This run uses the IHP SG13G2 PDK with a modified .lib file. The gates' delay, capacitance and power values were changed, so the results differ from those of the original IHP SG13G2. The other PDK files (.lef, .gds, wire RC) are unchanged.

File: src/rtl/pulse_voice_adsr_if.sv
// rtl/pulse_voice_adsr_if.sv - sequencer-to-voice control and audio result bundle
interface pulse_voice_adsr_if #(
  parameter int PHASE_BITS = 18,
  parameter int AMP_BITS   = 8,
  parameter int OUT_BITS   = 13
);
  logic                  sample_clk;
  logic                  tick_clk;
  logic                  song_clk;
  logic                  note_on;
  logic                  note_trigger;
  logic [PHASE_BITS-1:0] phase_inc;
  logic [3:0]            pulse_width;
  logic [3:0]            attack_rate;
  logic [3:0]            decay_rate;
  logic [3:0]            release_rate;
  logic [AMP_BITS-1:0]   sustain_level;
  logic [2:0]            env_state;
  logic                  busy;
  logic [OUT_BITS-1:0]   audio_out;

  modport master (
    output sample_clk, tick_clk, song_clk, note_on, note_trigger, phase_inc,
           pulse_width, attack_rate, decay_rate, release_rate, sustain_level,
    input  env_state, busy, audio_out
  );

  modport slave (
    input  sample_clk, tick_clk, song_clk, note_on, note_trigger, phase_inc,
           pulse_width, attack_rate, decay_rate, release_rate, sustain_level,
    output env_state, busy, audio_out
  );
endinterface

File: src/rtl/pulse_voice_adsr.sv
// rtl/pulse_voice_adsr.sv - stacked pulse oscillators sharing one ADSR envelope
module pulse_voice_adsr #(
  parameter int PHASE_BITS    = 18,
  parameter int NUM_OSC       = 2,
  parameter int DETUNE        = 2,
  parameter int CARRIER_SHIFT = 1,
  parameter int AMP_BITS      = 8,
  parameter int OUT_BITS      = 13,
  parameter int PHASE_RESET   = 0
) (
  input logic              clk,
  input logic              rst,
  pulse_voice_adsr_if.slave bus
);
  localparam int W = AMP_BITS + 16;
  localparam logic [AMP_BITS-1:0] MAX = '1;

  typedef enum logic [2:0] {
    IDLE    = 3'd0,
    ATTACK  = 3'd1,
    DECAY   = 3'd2,
    SUSTAIN = 3'd3,
    RELEASE = 3'd4
  } env_t;

  env_t                  state;
  logic [AMP_BITS-1:0]   amp;
  logic [PHASE_BITS-1:0] phase [NUM_OSC];
  logic [PHASE_BITS-1:0] inc   [NUM_OSC];
  logic [NUM_OSC-1:0]    pulse;
  logic [OUT_BITS-1:0]   mix;
  logic [AMP_BITS-1:0]   att_amp;
  logic [AMP_BITS-1:0]   dec_amp;
  logic [AMP_BITS-1:0]   rel_amp;
  logic                  trigger;
  logic                  rel_now;

  // Rounding up keeps every step at least 1 while never passing the target.
  function automatic logic [AMP_BITS-1:0] ceil_shr(input logic [AMP_BITS-1:0] x,
                                                   input logic [3:0] r);
    logic [W-1:0] t;
    t = (W'(x) + (W'(1) << r) - W'(1)) >> r;
    return AMP_BITS'(t);
  endfunction

  always_comb begin
    mix = '0;
    for (int k = 0; k < NUM_OSC; k++) begin
      inc[k]   = PHASE_BITS'(bus.phase_inc << (k * CARRIER_SHIFT)) + PHASE_BITS'(k * DETUNE);
      pulse[k] = phase[k][PHASE_BITS-1 -: 4] < bus.pulse_width;
      if (pulse[k]) mix = mix + OUT_BITS'(amp);
    end
  end

  always_comb begin
    att_amp = amp + ceil_shr(MAX - amp, bus.attack_rate);
    dec_amp = (amp > bus.sustain_level)
            ? amp - ceil_shr(amp - bus.sustain_level, bus.decay_rate) : amp;
    rel_amp = amp - ceil_shr(amp, bus.release_rate);
  end

  assign trigger = bus.tick_clk & bus.song_clk & bus.note_trigger;
  assign rel_now = (state == RELEASE) ||
                   (!bus.note_on && (state == ATTACK || state == DECAY || state == SUSTAIN));

  always_ff @(posedge clk) begin
    if (rst) begin
      state <= IDLE;
      amp   <= '0;
      for (int k = 0; k < NUM_OSC; k++) phase[k] <= '0;
    end else begin
      if (trigger && PHASE_RESET != 0) begin
        for (int k = 0; k < NUM_OSC; k++) phase[k] <= '0;
      end else if (bus.sample_clk) begin
        for (int k = 0; k < NUM_OSC; k++) phase[k] <= phase[k] + inc[k];
      end

      // Retrigger keeps the current amplitude so the attack ramps from where it is.
      if (trigger) begin
        state <= ATTACK;
      end else if (bus.tick_clk) begin
        if (rel_now) begin
          amp   <= rel_amp;
          state <= (rel_amp == '0) ? IDLE : RELEASE;
        end else begin
          case (state)
            IDLE: amp <= '0;
            ATTACK: begin
              amp <= att_amp;
              if (att_amp == MAX) state <= DECAY;
            end
            DECAY: begin
              if (dec_amp <= bus.sustain_level) begin
                amp   <= bus.sustain_level;
                state <= SUSTAIN;
              end else begin
                amp <= dec_amp;
              end
            end
            SUSTAIN: amp <= bus.sustain_level;
            default: begin
              amp   <= '0;
              state <= IDLE;
            end
          endcase
        end
      end
    end
  end

  assign bus.env_state = state;
  assign bus.busy      = (state != IDLE);
  assign bus.audio_out = mix;
endmodule

File: src/flat_wrapper.sv
// flat-port wrapper written by rule: the top's interface ports become plain ports
module pulse_voice_adsr_flat 
#(
  parameter int PHASE_BITS    = 18,
  parameter int NUM_OSC       = 2,
  parameter int DETUNE        = 2,
  parameter int CARRIER_SHIFT = 1,
  parameter int AMP_BITS      = 8,
  parameter int OUT_BITS      = 13,
  parameter int PHASE_RESET   = 0
)
  (clk, rst, bus_sample_clk, bus_tick_clk, bus_song_clk, bus_note_on, bus_note_trigger, bus_phase_inc, bus_pulse_width, bus_attack_rate, bus_decay_rate, bus_release_rate, bus_sustain_level, bus_env_state, bus_busy, bus_audio_out);
  pulse_voice_adsr_if #(.PHASE_BITS(PHASE_BITS), .AMP_BITS(AMP_BITS), .OUT_BITS(OUT_BITS)) bus_i ();
  input logic clk;
  input logic rst;
  input wire logic [$bits(bus_i.sample_clk)-1:0] bus_sample_clk;
  input wire logic [$bits(bus_i.tick_clk)-1:0] bus_tick_clk;
  input wire logic [$bits(bus_i.song_clk)-1:0] bus_song_clk;
  input wire logic [$bits(bus_i.note_on)-1:0] bus_note_on;
  input wire logic [$bits(bus_i.note_trigger)-1:0] bus_note_trigger;
  input wire logic [$bits(bus_i.phase_inc)-1:0] bus_phase_inc;
  input wire logic [$bits(bus_i.pulse_width)-1:0] bus_pulse_width;
  input wire logic [$bits(bus_i.attack_rate)-1:0] bus_attack_rate;
  input wire logic [$bits(bus_i.decay_rate)-1:0] bus_decay_rate;
  input wire logic [$bits(bus_i.release_rate)-1:0] bus_release_rate;
  input wire logic [$bits(bus_i.sustain_level)-1:0] bus_sustain_level;
  output wire logic [$bits(bus_i.env_state)-1:0] bus_env_state;
  output wire logic [$bits(bus_i.busy)-1:0] bus_busy;
  output wire logic [$bits(bus_i.audio_out)-1:0] bus_audio_out;
  assign bus_i.sample_clk = bus_sample_clk;
  assign bus_i.tick_clk = bus_tick_clk;
  assign bus_i.song_clk = bus_song_clk;
  assign bus_i.note_on = bus_note_on;
  assign bus_i.note_trigger = bus_note_trigger;
  assign bus_i.phase_inc = bus_phase_inc;
  assign bus_i.pulse_width = bus_pulse_width;
  assign bus_i.attack_rate = bus_attack_rate;
  assign bus_i.decay_rate = bus_decay_rate;
  assign bus_i.release_rate = bus_release_rate;
  assign bus_i.sustain_level = bus_sustain_level;
  assign bus_env_state = bus_i.env_state;
  assign bus_busy = bus_i.busy;
  assign bus_audio_out = bus_i.audio_out;
  pulse_voice_adsr #(.PHASE_BITS(PHASE_BITS), .NUM_OSC(NUM_OSC), .DETUNE(DETUNE), .CARRIER_SHIFT(CARRIER_SHIFT), .AMP_BITS(AMP_BITS), .OUT_BITS(OUT_BITS), .PHASE_RESET(PHASE_RESET)) u_core (.clk(clk), .rst(rst), .bus(bus_i));
endmodule
File: config.mk
export PLATFORM = ihp-sg13g2
export DESIGN_NAME = pulse_voice_adsr_flat
export DESIGN_NICKNAME = d
export VERILOG_FILES = /design/src/rtl/pulse_voice_adsr_if.sv /design/src/rtl/pulse_voice_adsr.sv /design/src/flat_wrapper.sv
export SDC_FILE = /design/constraint.sdc
export NUM_CORES = 1
export LEC_CHECK = 0
export ABC_AREA = 1
export BUFFER_PORTS_ARGS = -buffer_cell sg13g2_buf_2
export CORE_AREA = 25 25 245 248
export CTS_CLUSTER_DIAMETER = 80
export DETAILED_ROUTE_END_ITERATION = 10
export DIE_AREA = 0 0 270 273
export LIB_FILES = /design/modified/sg13g2_stdcell_typ_1p20V_25C.lib
export SLEW_MARGIN = 20
export SYNTH_ARGS = -nofsm -noshare
export SYNTH_HDL_FRONTEND = slang
export SYNTH_SLANG_ARGS = --single-unit
File: constraint.sdc
create_clock -name clk -period 3.6 [get_ports clk]
set_input_delay 0.72 -clock clk [delete_from_list [all_inputs] [get_ports clk]]
set_output_delay 0.72 -clock clk [all_outputs]
set_load 0.01 [all_outputs]
File: ihp-sg13g2_excerpts/config.mk
# Some lines of ihp-sg13g2/config.mk
# The design's config.mk overrides what is set with ?=.
export DONT_USE_CELLS += \
sg13g2_lgcp_1 \
sg13g2_sighold \
sg13g2_slgcp_1 \
sg13g2_dfrbp_2
export IO_PLACER_V ?= Metal2
export IO_PLACER_H ?= Metal3
export MIN_ROUTING_LAYER    ?= Metal2
export MAX_ROUTING_LAYER    ?= Metal5
File: ihp-sg13g2_excerpts/tech.lef
# Some lines of ihp-sg13g2/lef/sg13g2_tech.lef
LAYER Metal1
  TYPE ROUTING ;
  DIRECTION HORIZONTAL ;
  PITCH 0.42 ;
  WIDTH 0.16 ;
END Metal1
LAYER Metal2
  TYPE ROUTING ;
  DIRECTION VERTICAL ;
  PITCH 0.48 ;
  WIDTH 0.20 ;
END Metal2
LAYER Metal3
  TYPE ROUTING ;
  DIRECTION HORIZONTAL ;
  PITCH 0.42 ;
  WIDTH 0.20 ;
END Metal3
LAYER Metal4
  TYPE ROUTING ;
  DIRECTION VERTICAL ;
  PITCH 0.48 ;
  WIDTH 0.20 ;
END Metal4
LAYER Metal5
  TYPE ROUTING ;
  DIRECTION HORIZONTAL ;
  PITCH 0.42 ;
  WIDTH 0.20 ;
END Metal5
# Some lines of ihp-sg13g2/lef/sg13g2_stdcell.lef
SITE CoreSite
  CLASS CORE ;
  SIZE 0.48 BY 3.78 ;
END CoreSite
File: ihp-sg13g2_excerpts/setRC.tcl
# Some lines of ihp-sg13g2/setRC.tcl
# Resistance in kohm and capacitance in pF, per um of wire. Final timing uses extracted values instead.
set_layer_rc -layer Metal2 -resistance 2.53519E-03 -capacitance 1.69121E-04
set_layer_rc -layer Metal3 -resistance 1.54329E-03 -capacitance 1.82832E-04
set_layer_rc -layer Metal4 -resistance 6.31424E-04 -capacitance 1.66454E-04
set_layer_rc -layer Metal5 -resistance 6.84051E-04 -capacitance 8.57431E-05
set_wire_rc -signal -resistance 2.07259E-03 -capacitance 1.73072E-04
set_wire_rc -clock -resistance 2.48603E-03 -capacitance 1.44812E-04
File: ihp-sg13g2_excerpts/modified/cells.lib
/* modified .lib (not the original values) */
/* Excerpt of the modified library that the flow read. Cells: for some kinds of gate, the type with
   the most total area after synthesis of the first run. It also covers part of the worst setup path
   after synthesis of the first run. Delay tables are given for some arcs of that path, cut to the
   rows and columns near its slews and loads. Of an arc's conditions, only those that set its delay
   on the path are kept. Further tables are examples, with their first few index points only.
   Everything else is left out. */
/* /design/modified/sg13g2_stdcell_typ_1p20V_25C.lib (modified) */
library (sg13g2_stdcell_typ_1p20V_25C) {
  delay_model : table_lookup;
  capacitive_load_unit (1,pf);
  leakage_power_unit : "1pW";
  time_unit : "1ns";
  voltage_unit : "1V";
  nom_voltage : 1.2;
  power_lut_template (POWER_7x7ds1) {
    variable_1 : input_transition_time;
    variable_2 : total_output_net_capacitance;
  }
  lu_table_template (TIMING_DELAY_7x7ds1) {
    variable_1 : input_net_transition;
    variable_2 : total_output_net_capacitance;
  }
  power_lut_template (passive_POWER_7x1ds1) {
    variable_1 : input_transition_time;
  }
  cell (sg13g2_a21oi_1) {
    area : 9.072;
    cell_leakage_power : 68.6862;
    pin (Y) {
      direction : "output";
      function : "!((A1*A2)+B1)";
      internal_power () {
        related_pin : "B1";
        rise_power (POWER_7x7ds1) {
          index_1 ("0.0186, 0.0966, 0.174");
          index_2 ("0.001, 0.0234");
          values ( \
            "0.00211659, 0.00253889", \
            "0.00206049, 0.00230401", \
            "0.00220583, 0.00223176" \
          );
        }
      }
    }
    pin (A1) {
      direction : "input";
      capacitance : 0.00316462;
    }
    pin (A2) {
      direction : "input";
      capacitance : 0.00320196;
    }
    pin (B1) {
      direction : "input";
      capacitance : 0.0030222;
    }
  }
  cell (sg13g2_a21oi_2) {
    area : 14.5152;
    pin (Y) {
      direction : "output";
      function : "!((A1*A2)+B1)";
      timing () {
        related_pin : "B1";
        timing_sense : negative_unate;
        timing_type : combinational;
        when : "(A1 * !A2)";
        cell_rise (TIMING_DELAY_7x7ds1) {
          index_1 ("0.0186, 0.0966");
          index_2 ("0.001, 0.0468");
          values ( \
            "0.0293454, 0.129355", \
            "0.0482196, 0.155077" \
          );
        }
      }
    }
    pin (A1) {
      direction : "input";
      capacitance : 0.00610369;
    }
    pin (A2) {
      direction : "input";
      capacitance : 0.00638429;
    }
    pin (B1) {
      direction : "input";
      capacitance : 0.00592212;
    }
  }
  cell (sg13g2_and2_1) {
    area : 9.072;
    cell_leakage_power : 79.8138;
    pin (X) {
      direction : "output";
      function : "(A*B)";
      timing () {
        related_pin : "A";
        timing_sense : positive_unate;
        timing_type : combinational;
        cell_rise (TIMING_DELAY_7x7ds1) {
          index_1 ("0.0186, 0.0966, 0.174");
          index_2 ("0.001, 0.0234");
          values ( \
            "0.0815459, 0.166151", \
            "0.121139, 0.206941", \
            "0.147122, 0.23394" \
          );
        }
      }
    }
    pin (A) {
      direction : "input";
      capacitance : 0.00363586;
    }
    pin (B) {
      direction : "input";
      capacitance : 0.00362665;
    }
  }
  cell (sg13g2_buf_8) {
    area : 23.5872;
    cell_leakage_power : 346.345;
    pin (X) {
      direction : "output";
      function : "A";
      timing () {
        related_pin : "A";
        timing_sense : positive_unate;
        timing_type : combinational;
        cell_rise (TIMING_DELAY_7x7ds1) {
          index_1 ("0.0186, 0.0966, 0.174");
          index_2 ("0.001, 0.1872");
          values ( \
            "0.0430202, 0.0991075", \
            "0.0721324, 0.129125", \
            "0.0910725, 0.149577" \
          );
        }
      }
    }
    pin (A) {
      direction : "input";
      capacitance : 0.01302;
    }
  }
  cell (sg13g2_dfrbpq_1) {
    area : 48.9888;
    cell_leakage_power : 265.468;
    pin (Q) {
      direction : "output";
      function : "IQ";
      timing () {
        related_pin : "CLK";
        timing_sense : non_unate;
        timing_type : rising_edge;
        cell_rise (TIMING_DELAY_7x7ds1) {
          index_1 ("0.0186, 0.0966, 0.174");
          index_2 ("0.001, 0.0234");
          values ( \
            "0.182885, 0.259221", \
            "0.226843, 0.303851", \
            "0.256876, 0.333742" \
          );
        }
      }
    }
    pin (CLK) {
      direction : "input";
      capacitance : 0.00279738;
      internal_power () {
        rise_power (passive_POWER_7x1ds1) {
          index_1 ("0.0186, 0.0966");
          values ( \
            "0.0123724, 0.0119398" \
          );
        }
      }
    }
    pin (D) {
      direction : "input";
      capacitance : 0.00143382;
    }
    pin (RESET_B) {
      direction : "input";
      capacitance : 0.00513753;
    }
    ff (IQ,IQN) {
      clear : "RESET_B'";
      clocked_on : "CLK";
      next_state : "D";
    }
  }
  cell (sg13g2_inv_1) {
    area : 5.4432;
    cell_leakage_power : 27.0914;
    pin (Y) {
      direction : "output";
      function : "!(A)";
      timing () {
        related_pin : "A";
        timing_sense : negative_unate;
        timing_type : combinational;
        cell_rise (TIMING_DELAY_7x7ds1) {
          index_1 ("0.0186, 0.0966");
          index_2 ("0.001, 0.0234, 0.039");
          values ( \
            "0.0207703, 0.0857459, 0.129418", \
            "0.0402317, 0.128653, 0.174065" \
          );
        }
      }
    }
    pin (A) {
      direction : "input";
      capacitance : 0.00418648;
    }
  }
  cell (sg13g2_mux2_1) {
    area : 18.144;
    cell_leakage_power : 179.827;
    pin (X) {
      direction : "output";
      function : "(!S*A0)+(S*A1)";
      timing () {
        related_pin : "A0";
        timing_sense : positive_unate;
        timing_type : combinational;
        cell_rise (TIMING_DELAY_7x7ds1) {
          index_1 ("0.0186, 0.0966, 0.174");
          index_2 ("0.001, 0.0234, 0.039");
          values ( \
            "0.0699862, 0.132546, 0.171869", \
            "0.101446, 0.1643, 0.203709", \
            "0.122854, 0.1865, 0.226035" \
          );
        }
      }
    }
    pin (A0) {
      direction : "input";
      capacitance : 0.00397619;
    }
    pin (A1) {
      direction : "input";
      capacitance : 0.00412499;
    }
    pin (S) {
      direction : "input";
      capacitance : 0.00722194;
    }
  }
  cell (sg13g2_nand2_1) {
    area : 7.2576;
    cell_leakage_power : 31.6858;
    pin (Y) {
      direction : "output";
      function : "!(A*B)";
      timing () {
        related_pin : "A";
        timing_sense : negative_unate;
        timing_type : combinational;
        cell_fall (TIMING_DELAY_7x7ds1) {
          index_1 ("0.0186, 0.0966");
          index_2 ("0.001, 0.0234");
          values ( \
            "0.0238179, 0.0980722", \
            "0.0418156, 0.130823" \
          );
        }
      }
    }
    pin (A) {
      direction : "input";
      capacitance : 0.00354969;
    }
    pin (B) {
      direction : "input";
      capacitance : 0.00366309;
    }
  }
  cell (sg13g2_nor2_1) {
    area : 7.2576;
    cell_leakage_power : 39.8033;
    pin (Y) {
      direction : "output";
      function : "!(A+B)";
      internal_power () {
        related_pin : "B";
        rise_power (POWER_7x7ds1) {
          index_1 ("0.0186, 0.0966");
          index_2 ("0.001, 0.0234, 0.039");
          values ( \
            "0.00240467, 0.00285444, 0.00285714", \
            "0.00231487, 0.00258177, 0.00262" \
          );
        }
      }
    }
    pin (A) {
      direction : "input";
      capacitance : 0.00413532;
    }
    pin (B) {
      direction : "input";
      capacitance : 0.00396992;
    }
  }
  cell (sg13g2_nor2b_2) {
    area : 12.7008;
    pin (Y) {
      direction : "output";
      function : "!(A+!B_N)";
      timing () {
        related_pin : "A";
        timing_sense : negative_unate;
        timing_type : combinational;
        cell_rise (TIMING_DELAY_7x7ds1) {
          index_1 ("0.0186, 0.0966");
          index_2 ("0.001, 0.0468, 0.078");
          values ( \
            "0.0208909, 0.113504, 0.174823", \
            "0.0348876, 0.137525, 0.198939" \
          );
        }
        cell_fall (TIMING_DELAY_7x7ds1) {
          index_1 ("0.0186, 0.0966");
          index_2 ("0.001, 0.0468, 0.078");
          values ( \
            "0.0136355, 0.0518241, 0.0763579", \
            "0.0267209, 0.0832402, 0.10977" \
          );
        }
      }
    }
    pin (A) {
      direction : "input";
      capacitance : 0.00771344;
    }
    pin (B_N) {
      direction : "input";
      capacitance : 0.00364544;
    }
  }
  cell (sg13g2_o21ai_1) {
    area : 9.072;
    cell_leakage_power : 45.5904;
    pin (Y) {
      direction : "output";
      function : "!((A1+A2)*B1)";
      timing () {
        related_pin : "A1";
        timing_sense : negative_unate;
        timing_type : combinational;
        cell_rise (TIMING_DELAY_7x7ds1) {
          index_1 ("0.0186, 0.0966, 0.174");
          index_2 ("0.001, 0.0234, 0.039");
          values ( \
            "0.0634994, 0.212446, 0.314435", \
            "0.0905809, 0.24323, 0.345488", \
            "0.10819, 0.269577, 0.372209" \
          );
        }
      }
    }
    pin (A1) {
      direction : "input";
      capacitance : 0.00350641;
    }
    pin (A2) {
      direction : "input";
      capacitance : 0.00347422;
    }
    pin (B1) {
      direction : "input";
      capacitance : 0.00333802;
    }
  }
  cell (sg13g2_or2_1) {
    area : 9.072;
    cell_leakage_power : 41.3622;
    pin (X) {
      direction : "output";
      function : "(A+B)";
      timing () {
        related_pin : "A";
        timing_sense : positive_unate;
        timing_type : combinational;
        cell_rise (TIMING_DELAY_7x7ds1) {
          index_1 ("0.0186, 0.0966");
          index_2 ("0.001, 0.0234");
          values ( \
            "0.0620034, 0.134575", \
            "0.102883, 0.176031" \
          );
        }
      }
    }
    pin (A) {
      direction : "input";
      capacitance : 0.0037525;
    }
    pin (B) {
      direction : "input";
      capacitance : 0.00349162;
    }
  }
  cell (sg13g2_tiehi) {
    area : 7.2576;
    cell_leakage_power : 42.3883;
    pin (L_HI) {
      direction : "output";
      function : "1";
    }
  }
  cell (sg13g2_xnor2_1) {
    area : 14.5152;
    cell_leakage_power : 87.6452;
    pin (Y) {
      direction : "output";
      function : "!(A^B)";
      timing () {
        related_pin : "B";
        timing_sense : non_unate;
        timing_type : combinational;
        cell_rise (TIMING_DELAY_7x7ds1) {
          index_1 ("0.0186, 0.0966, 0.174");
          index_2 ("0.001, 0.0234");
          values ( \
            "0.0433688, 0.165793", \
            "0.069404, 0.198925", \
            "0.0857321, 0.230457" \
          );
        }
      }
    }
    pin (A) {
      direction : "input";
      capacitance : 0.00663371;
    }
    pin (B) {
      direction : "input";
      capacitance : 0.00600421;
    }
  }
}
Results with the modified .lib:
## Use of the excerpt's cells after synthesis of the first run

Cells by type:

| cell type | number | total area (µm²) |
|---|---|---|
| dfrbpq_1 | 46 | 2253.5 |
| nor2_1 | 301 | 2184.5 |
| a21oi_1 | 110 | 997.9 |
| nand2_1 | 134 | 972.5 |
| inv_1 | 174 | 947.1 |
| xnor2_1 | 55 | 798.3 |
| o21ai_1 | 72 | 653.2 |
| a21oi_2 | 30 | 435.5 |
| nor2b_2 | 25 | 317.5 |
| buf_8 | 10 | 235.9 |
| and2_1 | 11 | 99.8 |
| mux2_1 | 2 | 36.3 |
| or2_1 | 2 | 18.1 |
| tiehi | 1 | 7.3 |
| other types (23) | 404 | 4354.0 |
| total | 1377 | 14311.4 |

## Worst setup path after synthesis of the first run, arc by arc

No wires, ideal clock.

- Kind: input to register
- Arrival at the input port: 0.7200 ns

Arcs:

| cell type | arc | edges | input transition (ns) | load (pF) | cell delay (ns) | arrival at the output (ns) |
|---|---|---|---|---|---|---|
| nor2_2 | A->Y | fall->rise | 0.0000 | 0.0409 | 0.1016 | 0.8216 |
| nand2_2 | B->Y | rise->fall | 0.1244 | 0.0095 | 0.0666 | 0.8882 |
| xnor2_1 | B->Y | fall->rise | 0.0406 | 0.0096 | 0.0986 | 0.9868 |
| xnor2_1 | B->Y | rise->rise | 0.1022 | 0.0102 | 0.1244 | 1.1112 |
| nor2_1 | B->Y | rise->fall | 0.1132 | 0.0075 | 0.0471 | 1.1583 |
| nor2b_2 | A->Y | fall->rise | 0.0326 | 0.0140 | 0.0501 | 1.2084 |
| nor2b_2 | A->Y | rise->fall | 0.0522 | 0.0058 | 0.0241 | 1.2325 |
| a21oi_2 | B1->Y | fall->rise | 0.0194 | 0.0140 | 0.0578 | 1.2903 |
| nor2b_2 | A->Y | rise->fall | 0.0638 | 0.0075 | 0.0282 | 1.3185 |
| nor2b_2 | A->Y | fall->rise | 0.0211 | 0.0140 | 0.0476 | 1.3661 |
| nor2b_2 | A->Y | rise->fall | 0.0514 | 0.0074 | 0.0256 | 1.3917 |
| nor2_2 | B->Y | fall->rise | 0.0209 | 0.0140 | 0.0485 | 1.4402 |
| (+18 left out) | - | - | - | - | - | - |
| nor2_1 | B->Y | fall->rise | 0.0232 | 0.0078 | 0.0526 | 2.3049 |
| nor2_2 | B->Y | rise->fall | 0.0592 | 0.0098 | 0.0305 | 2.3354 |
| nor2b_1 | A->Y | fall->rise | 0.0229 | 0.0078 | 0.0525 | 2.3879 |
| nor2_2 | B->Y | rise->fall | 0.0566 | 0.0087 | 0.0285 | 2.4164 |
| xnor2_1 | B->Y | fall->rise | 0.0309 | 0.0069 | 0.0800 | 2.4965 |
| nand2_1 | A->Y | rise->fall | 0.0863 | 0.0035 | 0.0491 | 2.5456 |
| nand2_1 | A->Y | fall->rise | 0.0355 | 0.0036 | 0.0279 | 2.5735 |
| nand2_1 | A->Y | rise->fall | 0.0320 | 0.0062 | 0.0446 | 2.6181 |
| a21oi_2 | A1->Y | fall->rise | 0.0388 | 0.0142 | 0.0647 | 2.6828 |
| nand2_2 | A->Y | rise->fall | 0.0634 | 0.0140 | 0.0567 | 2.7395 |
| a21oi_1 | A1->Y | fall->rise | 0.0476 | 0.0031 | 0.0505 | 2.7900 |
| nor2b_1 | B_N->Y | rise->rise | 0.0408 | 0.0014 | 0.0571 | 2.8471 |

- Data arrival time: 2.8471 ns
- Data required time: 3.4640 ns
- Path slack: 0.6169 ns

Results with the modified .lib:
==> results.json, run 1 <==
{
  "drt_first_pass_iters": 5,
  "cp_slowest_cell": "buf_4",
  "fillers": 3356,
  "taps": 0,
  "worst_slew_pin_slew_ps": 367,
  "power_mw": 2.59,
  "pin_count": 66,
  "status": "finished clean",
  "antenna_found_initial": 0,
  "rows": 58,
  "ys_warn_count": 1,
  "drt.antenna.violating_nets": 0,
  "core_um2": 48100,
  "dpl.hpwl_mm": 27.0,
  "fmax_mhz": 300,
  "grt_pass1_wl_mm": 50.8,
  "ir_drop_uv": 4170,
  "grt_max_degree": 9,
  "pre_cts_slack_ps": 180,
  "worstPathMaxFanout": 6,
  "ctsResizeCount": 0,
  "cts_buffers": 9,
  "max-slew-margin-rel_pct": 85.4,
  "crit_start": "bus_decay_rate[1]",
  "finalSetupViolCount": 0,
  "worst_ep_required_time_ps": 3610,
  "maxCapViolations": 0,
  "p_leak_nw": 1470,
  "rsz0062_at_grt": "false",
  "routabilityCongestion": 0.523,
  "die_x_um": 270,
  "fin_crit_sh_pct": 92.6,
  "hold_class": "flip-flop to flip-flop",
  "skew_ps": 2.03,
  "setup.worst_path.end": "u_core.amp[3]",
  "vias_per_cell": 5.66,
  "clk_latency_ps": 150,
  "cts.sink_count": 46,
  "seq_area_frac_synth_pct": 15.7,
  "powerDensity_nw_per_um2": 168,
  "synthCells": 1377,
  "die_area_um2": 73700,
  "fin_setup_tns_ps": 0,
  "worst_slack_ps": 266,
  "final_hold_viol_count": 0,
  "cpPeakStageDelay_ps": 130,
  "maxSlewViolCount": 0,
  "die_y_um": 273,
  "synth.cell_area_um2": 14300,
  "wl_per_cell_um": 21.1,
  "critPathKind": "input port to flip-flop",
  "finalWirelength_mm": 31.8,
  "htreeDepth": 3,
  "path_clk_slew_ps": 20,
  "final.min_clock_period_ps": 3330,
  "rr_startpoint": "u_core.amp[2]",
  "cts_root_buf": "buf_8",
  "antenna_cells": 0,
  "synth_ff_type": "dfrbpq_1",
  "grt_util_all_layers_pct": 5.70,
  "layout-area-overhead-vs-synth_pct": 7.33,
  "drive_gt1_share_pct": 18.3,
  "hold_buffers": 0,
  "synth_area_per_cell_um2": 10.4,
  "grt-ovfl-total": 0,
  "start_util_pct": 29.8,
  "drv_fanout": 0,
  "r2r-end": "u_core.amp[3]",
  "num_vias": 8538,
  "arrival_ps": 3350,
  "cts_setup_buffers": 0,
  "startpoint_type": "input port",
  "grt_pass1_vias": 8270,
  "rr_worst_depth": 46,
  "ys_types": 37,
  "io_buffers": 61,
  "drc_errors": 0,
  "cts_tree": "built",
  "nets": 1558,
  "end_kind": "flip-flop",
  "fin_hold_ws_ps": 325,
  "clockBufferDepth": 2,
  "reg2reg_slack_ps": 510,
  "synth-seq-cells": 46,
  "crit_top_cell": "nor2_2",
  "drt_iter0_markers": 398
}
==> sequential cells by signal, indices dropped and copies added, names as in the netlist <==
name and count:
u_core.phase 35, u_core.amp 8, u_core.bus.env_state 3
==> synthesized netlist by cell type (all sizes together), types with 18 or more instances <==
| cell | count | share of area (%) |
|---|---|---|
| xor2 | 32 | 3.2 |
| buf | 30 | 2.7 |
| nand2b | 32 | 2.1 |
| o21ai | 72 | 4.6 |
| nand2 | 167 | 9.3 |
| inv | 205 | 8.8 |
| xnor2 | 55 | 5.6 |
| dfrbpq | 46 | 16 |
| nor3 | 54 | 4.1 |
| nand3 | 30 | 1.9 |
| a21oi | 140 | 10 |
| nor2 | 372 | 21 |
| nor2b | 64 | 4.7 |
| a221oi | 18 | 1.8 |
==> worst min path at each step <==
stage / to / start / cells past startpoint / slack [ps]
floorplan: u_core.phase[0][19] / u_core.phase[0][19] / 2 / 300
global placement: u_core.phase[0][19] / u_core.phase[0][19] / 2 / 320
detailed placement: u_core.phase[0][19] / u_core.phase[0][19] / 2 / 320
CTS: u_core.phase[0][19] / u_core.phase[0][19] / 2 / 330
global route: u_core.phase[0][19] / u_core.phase[0][19] / 2 / 340
finish: u_core.phase[0][19] / u_core.phase[0][19] / 2 / 320
==> power breakdown <==
part           switching, mW  total (mW)  internal, mW
logic                  0.830        1.33         0.495
clock network          0.160       0.369         0.208
registers             0.0357       0.893         0.857
total                   1.03        2.59          1.56
==> layer usage <==
layer,global-route usage [%],wire length (um),up-vias
Metal3,8.75,13300,234
Metal1,-,-,4606
Metal4,0.0296,1220,0
Metal2,14.6,17200,3698
Metal5,0,0,-
==> placed cells by master (no fill, tap or decap), drive strengths merged, types with 5 or more instances in the layout <==
cell type	synthesis	routed
a21o	8	8
a21oi	140	140
a221oi	18	18
a22oi	15	15
and2	11	11
buf	30	114
dfrbpq	46	46
inv	205	205
nand2	167	167
nand2b	32	32
nand3	30	30
nand3b	11	11
nand4	5	5
nor2	372	372
nor2b	64	64
nor3	54	54
o21ai	72	72
tiehi	1	46
xnor2	55	55
xor2	32	32
==> metrics by stage <==
| step | util, % | cell area [um2] | std cells |
|---|---|---|---|
| 2_1_floorplan | - | 14700 | 1425 |
| 3_3_place_gp | 31.5 | 15100 | 1498 |
| 3_5_place_dp | 31.5 | 15100 | 1498 |
| 4_1_cts | 31.9 | 15400 | 1509 |
| 5_1_grt | 31.9 | 15400 | 1509 |
| 6_report | 31.9 | 15400 | 1509 |
==> layout make-up <==
class	instances	area (um2)	share of cell area [%]
Multi-Input combinational cell	1094	10400	67.6
Sequential cell	46	2250	14.7
Inverter	205	1260	8.22
Timing Repair Buffer	103	865	5.63
Tie cell	50	363	2.36
Clock buffer	11	227	1.48
==> cells by family after synthesis <==
kind of cell	count (synthesis)	synth area share [%]
buffers and inverters	235	11.6
flip-flops	46	15.7
other	2	0.101
XOR/XNOR	87	8.82
AO/OA/AOI/OAI	253	18.3
AND/OR/NAND/NOR	752	45.3
multiplexers	2	0.254
==> worst max-delay path: cells and delay by family <==
kind,cells,cell delay (ps)
AO/OA/AOI/OAI,9,700
buffers and inverters,5,390
AND/OR/NAND/NOR,27,1540
Power figures use the tool's default switching activity.
==> run 2: changes to the inputs <==
ABC_AREA = unset   (was 1)
CORE_AREA = 25 25 273 276   (was 25 25 245 248)
DIE_AREA = 0 0 298 301   (was 0 0 270 273)
Results with the modified .lib:
==> results.json, run 2 <==
{
  "powerDensity_nw_per_um2": 133,
  "cts_tree": "built",
  "cts.sink_count": 46,
  "die_x_um": 298,
  "end_kind": "flip-flop",
  "worst_slew_pin_slew_ps": 548,
  "num_vias": 12800,
  "grt_util_all_layers_pct": 6.88,
  "seq_area_frac_synth_pct": 12.3,
  "worst_ep_required_time_ps": 3590,
  "layout-area-overhead-vs-synth_pct": 13.5,
  "grt_pass1_vias": 11900,
  "final_cell_mix": "buf_1, nor2_1, nand2_1",
  "nets": 2017,
  "final_cells": 1968,
  "synthTopCellsByCount": "nor2_1, nand2_1, buf_1",
  "ir_drop_uv": 5190,
  "cts_root_buf": "buf_8",
  "synth_area_per_cell_um2": 10.9,
  "dpl.hpwl_mm": 39.9,
  "maxSlewViolCount": 0,
  "wl_metal4_mm": 3.72,
  "fmax_mhz": 267,
  "grt_pass1_wl_mm": 75.3,
  "arrival_ps": 3730,
  "die_area_um2": 89700,
  "vias_per_cell": 6.48,
  "drt_first_pass_iters": 4,
  "antenna_cells": 0,
  "routabilityCongestion": 0.530,
  "antenna_found_initial": 0,
  "cts_buffers": 9,
  "synth.cell_area_um2": 18300,
  "wl_metal3_mm": 20.5,
  "critPathKind": "input port to flip-flop",
  "worstPathMaxFanout": 5,
  "power_mw": 2.77,
  "crit_family": "simple AND/OR/NAND/NOR gates",
  "ys_warn_count": 1,
  "yosys.area.top_type": "dfrbpq_1",
  "hold_buffers": 0,
  "htreeDepth": 3,
  "ys_types": 43,
  "clockBufferDepth": 2,
  "synth.most_common_cell": "nor2_1",
  "worst_slack_ps": -146,
  "path_clk_slew_ps": 20,
  "cpPeakStageDelay_ps": 250,
  "fin_crit_sh_pct": 104,
  "startpoint_type": "input port",
  "violations": "negative setup slack",
  "synth_top_area_share_pct": 12.3,
  "critPathBufInv": 6,
  "final_common_cell": "buf_1",
  "regMostFlops": "u_core.phase",
  "core_um2": 61700,
  "drt.antenna.violating_nets": 0,
  "synth-seq-cells": 46,
  "rows": 66,
  "max-slew-margin-rel_pct": 78.1,
  "synth_ff_type": "dfrbpq_1",
  "status": "finished with violations",
  "drc_errors": 0,
  "drv_fanout": 0,
  "cp_slowest_cell": "or4_1",
  "die_y_um": 301,
  "final_hold_viol_count": 0,
  "largest_register_ffs": 35,
  "io_buffers": 61,
  "wl_per_cell_um": 24.7,
  "drt_iter0_markers": 901,
  "netlist_top_cells_area": "dfrbpq_1, xnor2_1, nor2_1",
  "hold_class": "flip-flop to flip-flop",
  "taps": 0,
  "maxCapViolations": 0,
  "grt_max_degree": 9,
  "p_leak_nw": 1850,
  "pre_cts_slack_ps": -297,
  "finalWirelength_mm": 48.6,
  "clk_latency_ps": 150,
  "skew_ps": 6.82,
  "start_util_pct": 29.6,
  "finalSetupViolCount": 5,
  "final.min_clock_period_ps": 3750,
  "pin_count": 66,
  "grt-ovfl-total": 0,
  "rsz0062_at_grt": "true",
  "fin_hold_ws_ps": 357,
  "drive_gt1_share_pct": 7.77,
  "dp_cells": 1919,
  "synthCells": 1677,
  "metal2_length_mm": 24.3,
  "crit_top_cell": "a221oi_1"
}
[run 2: cell types whose count changed after synthesis, moves of 30 or more]
cell,change
a22oi_1,+31
mux2_1,+31
a21o_1,+30
nor2_2,-68
inv_1,-105
a221oi_1,+45
xnor2_1,+63
or2_1,+39
nor2_1,-112
o21ai_1,+75
nand3_1,+30
buf_1,+131
nand2_2,-32
[run 2: layout make-up]
class                           instances  area (um2)
Clock buffer                           11         227
Fill cell                            4228       40900
Inverter                               70         385
Multi-Input combinational cell       1368       14200
Sequential cell                        46        2260
Tie cell                               50         363
Timing Repair Buffer                  423        3350
[run 2: path summary, 6_finish.rpt]
kind / start / to / cells after the start / slack (ps)
worst max register to register: u_core.amp[2] / u_core.amp[5] / 23 / 170
worst min-delay path: u_core.phase[0][19] / u_core.phase[0][19] / 2 / 360
worst max-delay path: bus_sustain_level[1] / u_core.amp[5] / 26 / -150
worst min register to register: u_core.phase[0][19] / u_core.phase[0][19] / 2 / 360
[run 2: what timing repair did]
action,CTS,global route
pin swaps,29,35
endpoints found under the setup margin,4,10
endpoints found under the hold margin,0,0
setup buffers,18,23
resized for setup,19,30
[run 2: power by group]
| group | total [mW] | switching [mW] | internal, mW |
|---|---|---|---|
| clock network | 0.364 | 0.154 | 0.208 |
| logic | 1.47 | 0.847 | 0.624 |
| registers | 0.931 | 0.0517 | 0.879 |
[run 2: metrics by stage]
| step | TNS (ps) | area [um2] | util, % |
|---|---|---|---|
| floorplan | -400 | 18600 | - |
| global placement | -770 | 20000 | 32.4 |
| detailed placement | -1360 | 20000 | 32.4 |
| CTS | -59.3 | 20500 | 33.2 |
| global route | -1500 | 20700 | 33.6 |
| finish | -541 | 20700 | 33.6 |
[run 2: cells by family (layout without fill, tap and decap cells)]
logic type	after synthesis	after routing	share of synthesized area, %
flops	46	46	12.3
xor+xnor	160	160	12.7
other cells	2	50	0.0794
mux	35	35	3.69
compound gates	426	426	24.3
buf+inv	261	504	10.8
simple gates	747	747	36.1
[run 2: worst register-to-register path, stage delays in order, from the launching register on]
cell,delay (ps)
dfrbpq_1,210
buf_1,150
nand2b_1,140
o21ai_1,160
a21oi_2,50
buf_2,80
o21ai_1,170
or2_1,180
buf_1,90
a221oi_1,40
or3_1,170
a221oi_1,180
nand2b_1,110
nand4_1,100
and2_2,140
or2_1,130
or4_1,250
a221oi_1,180
o21ai_1,120
and3_1,140
nor4_2,150
or2_2,160
a221oi_1,60
a221oi_1,110
[run 2: per-layer routing]
layer,GRT usage [%],up-vias,share of wire (%)
Metal5,0,-,0.13
Metal1,-,6349,-
Metal2,17.6,5744,50
Metal3,10.4,657,42
Metal4,0.289,4,7.7
==> run 3: changes to the inputs <==
CORE_AREA = 25 25 252 300   (was 25 25 273 276)
CTS_BUF_LIST = sg13g2_buf_16   (was unset)
DIE_AREA = 0 0 277 325   (was 0 0 298 301)
SLEW_MARGIN = unset   (was 20)
Results with the modified .lib:
==> results.json, run 3 (synthesis gave the netlist of run 2 again) <==
{
  "grt_max_degree": 9,
  "status": "finished with violations",
  "cts_root_buf": "buf_16",
  "cts_tree": "built",
  "taps": 0,
  "hold_path_end": "u_core.phase[0][22]",
  "routabilityCongestion": 0.516,
  "start_util_pct": 29.6,
  "drv_fanout": 0,
  "worst_slack_ps": -128,
  "fin_crit_sh_pct": 104,
  "drive_gt1_share_pct": 6.80,
  "final_cells": 1957,
  "rows": 72,
  "nets": 2006,
  "worstPathMaxFanout": 5,
  "final_common_cell": "buf_1",
  "antenna_found_initial": 0,
  "placedInstanceArea_um2": 20000,
  "die_x_um": 277,
  "crit_family": "simple AND/OR/NAND/NOR gates",
  "rr_startpoint": "u_core.amp[1]",
  "clockBufferDepth": 2,
  "max-slew-margin-rel_pct": 82.4,
  "pin_count": 66,
  "cp_slowest_cell": "or4_1",
  "rr_worst_depth": 21,
  "largest_register_ffs": 35,
  "crit_cells": 25,
  "crit_top_cell": "a221oi_1",
  "fillers": 4253,
  "core_um2": 61700,
  "wl_per_cell_um": 25.4,
  "final_cell_mix": "buf_1, nor2_1, nand2_1",
  "hold_start": "u_core.phase[0][22]",
  "layout-area-overhead-vs-synth_pct": 13.6,
  "min_path_cells": 2,
  "final_util_pct": 33.7,
  "num_vias": 12900,
  "grt-ovfl-total": 0,
  "final_hold_viol_count": 0,
  "fmax_mhz": 268,
  "startpoint_type": "input port",
  "pre_cts_slack_ps": -320,
  "vias_per_cell": 6.61,
  "cpPeakStageDelay_ps": 230,
  "finalSetupViolCount": 4,
  "die_y_um": 325,
  "multi_input_area_um2": 14100,
  "r2r-end": "u_core.bus.env_state[0]",
  "htreeDepth": 3,
  "drt.antenna.violating_nets": 0,
  "cts_buffers": 9,
  "cts.sink_count": 46,
  "maxSlewViolCount": 0,
  "regMostFlops": "u_core.phase",
  "dp_cells": 1923,
  "violations": "negative setup slack",
  "io_buffers": 61,
  "p_leak_nw": 1850,
  "critPathKind": "input port to flip-flop",
  "dpl.hpwl_mm": 40.9,
  "power_mw": 3.00,
  "grt_pass1_wl_mm": 76.8,
  "maxCapViolations": 0,
  "rsz0062_at_grt": "true",
  "worst_slew_pin_slew_ps": 441,
  "ir_drop_uv": 5750,
  "reg2reg_slack_ps": 100,
  "skew_ps": 7.00,
  "final.min_clock_period_ps": 3730,
  "clk_latency_ps": 140,
  "arrival_ps": 3710,
  "hold_class": "flip-flop to flip-flop",
  "finalWirelength_mm": 49.6,
  "drc_errors": 0,
  "worst_ep_required_time_ps": 3590,
  "drt_first_pass_iters": 5,
  "die_area_um2": 90000,
  "path_clk_slew_ps": 20,
  "critPathBufInv": 5,
  "grt_util_all_layers_pct": 6.98,
  "antenna_cells": 0,
  "grt_pass1_vias": 11900,
  "drt_iter0_markers": 998,
  "seqCellArea_um2": 2260,
  "end_kind": "flip-flop",
  "final_cell_area_um2": 20800,
  "powerDensity_nw_per_um2": 144
}
[run 3: changes by cell type in the layout (fill, tap and decap cells not counted), sizes merged]
cell  before  now
buf      434  421
inv       70   72
[run 3: report_power, final]
part           total [mW]  switching, mW  internal [mW]
Combinational        1.46          0.843          0.616
Sequential          0.933         0.0526          0.880
Clock               0.607          0.206          0.399
Total                3.00           1.10           1.89
[run 3: worst max path at each step]
| stage | startpoint | end | slack (ps) |
|---|---|---|---|
| global placement | bus_sustain_level[1] | u_core.amp[5] | -260 |
| finish | bus_sustain_level[1] | u_core.amp[5] | -130 |
| floorplan | bus_sustain_level[1] | u_core.amp[5] | -110 |
| global route | bus_sustain_level[1] | u_core.bus.env_state[0] | -280 |
| detailed placement | bus_sustain_level[1] | u_core.amp[5] | -320 |
| CTS | bus_sustain_level[0] | u_core.amp[5] | 0.1 |
[run 3: worst register-to-register path, delay by kind of cell (launching register included)]
family                 cells  stage delay (ps)
AO/OA/AOI/OAI             11             1300
XOR/XNOR                   2              280
buffers and inverters      2              400
flip-flops                 1              320
AND/OR/NAND/NOR            6             1070
[run 3: routing by layer]
layer | wire length (um) | vias to the layer above | share of wire (%) | global-route usage [%]
Metal5 | 68 | - | 0.14 | 0
Metal4 | 4440 | 12 | 8.9 | 0.372
Metal3 | 18900 | 700 | 38 | 9.51
Metal2 | 26200 | 5874 | 53 | 19.0
Metal1 | - | 6343 | - | -
[run 3: metrics by stage]
stage / TNS [ps] / hold slack (ps)
2_1_floorplan: -400 / 333
3_3_place_gp: -1080 / 346
3_5_place_dp: -1420 / 346
4_1_cts: 0 / 355
5_1_grt: -1440 / 365
6_report: -439 / 352
[run 3: timing repair]
item,in CTS,in global routing
pin swaps,29,28
setup buffers,17,8
hold endpoints to repair,0,0
setup endpoints to repair,5,9
resized for setup,6,15
hold buffers,0,0
[run 3: layout make-up]
class | count | area share, %
Sequential cell | 46 | 10.9
Clock inverter | 2 | 0.0524
Inverter | 70 | 1.84
Timing Repair Buffer | 412 | 15.7
Tie cell | 50 | 1.75
Clock buffer | 9 | 1.97
Multi-Input combinational cell | 1368 | 67.8
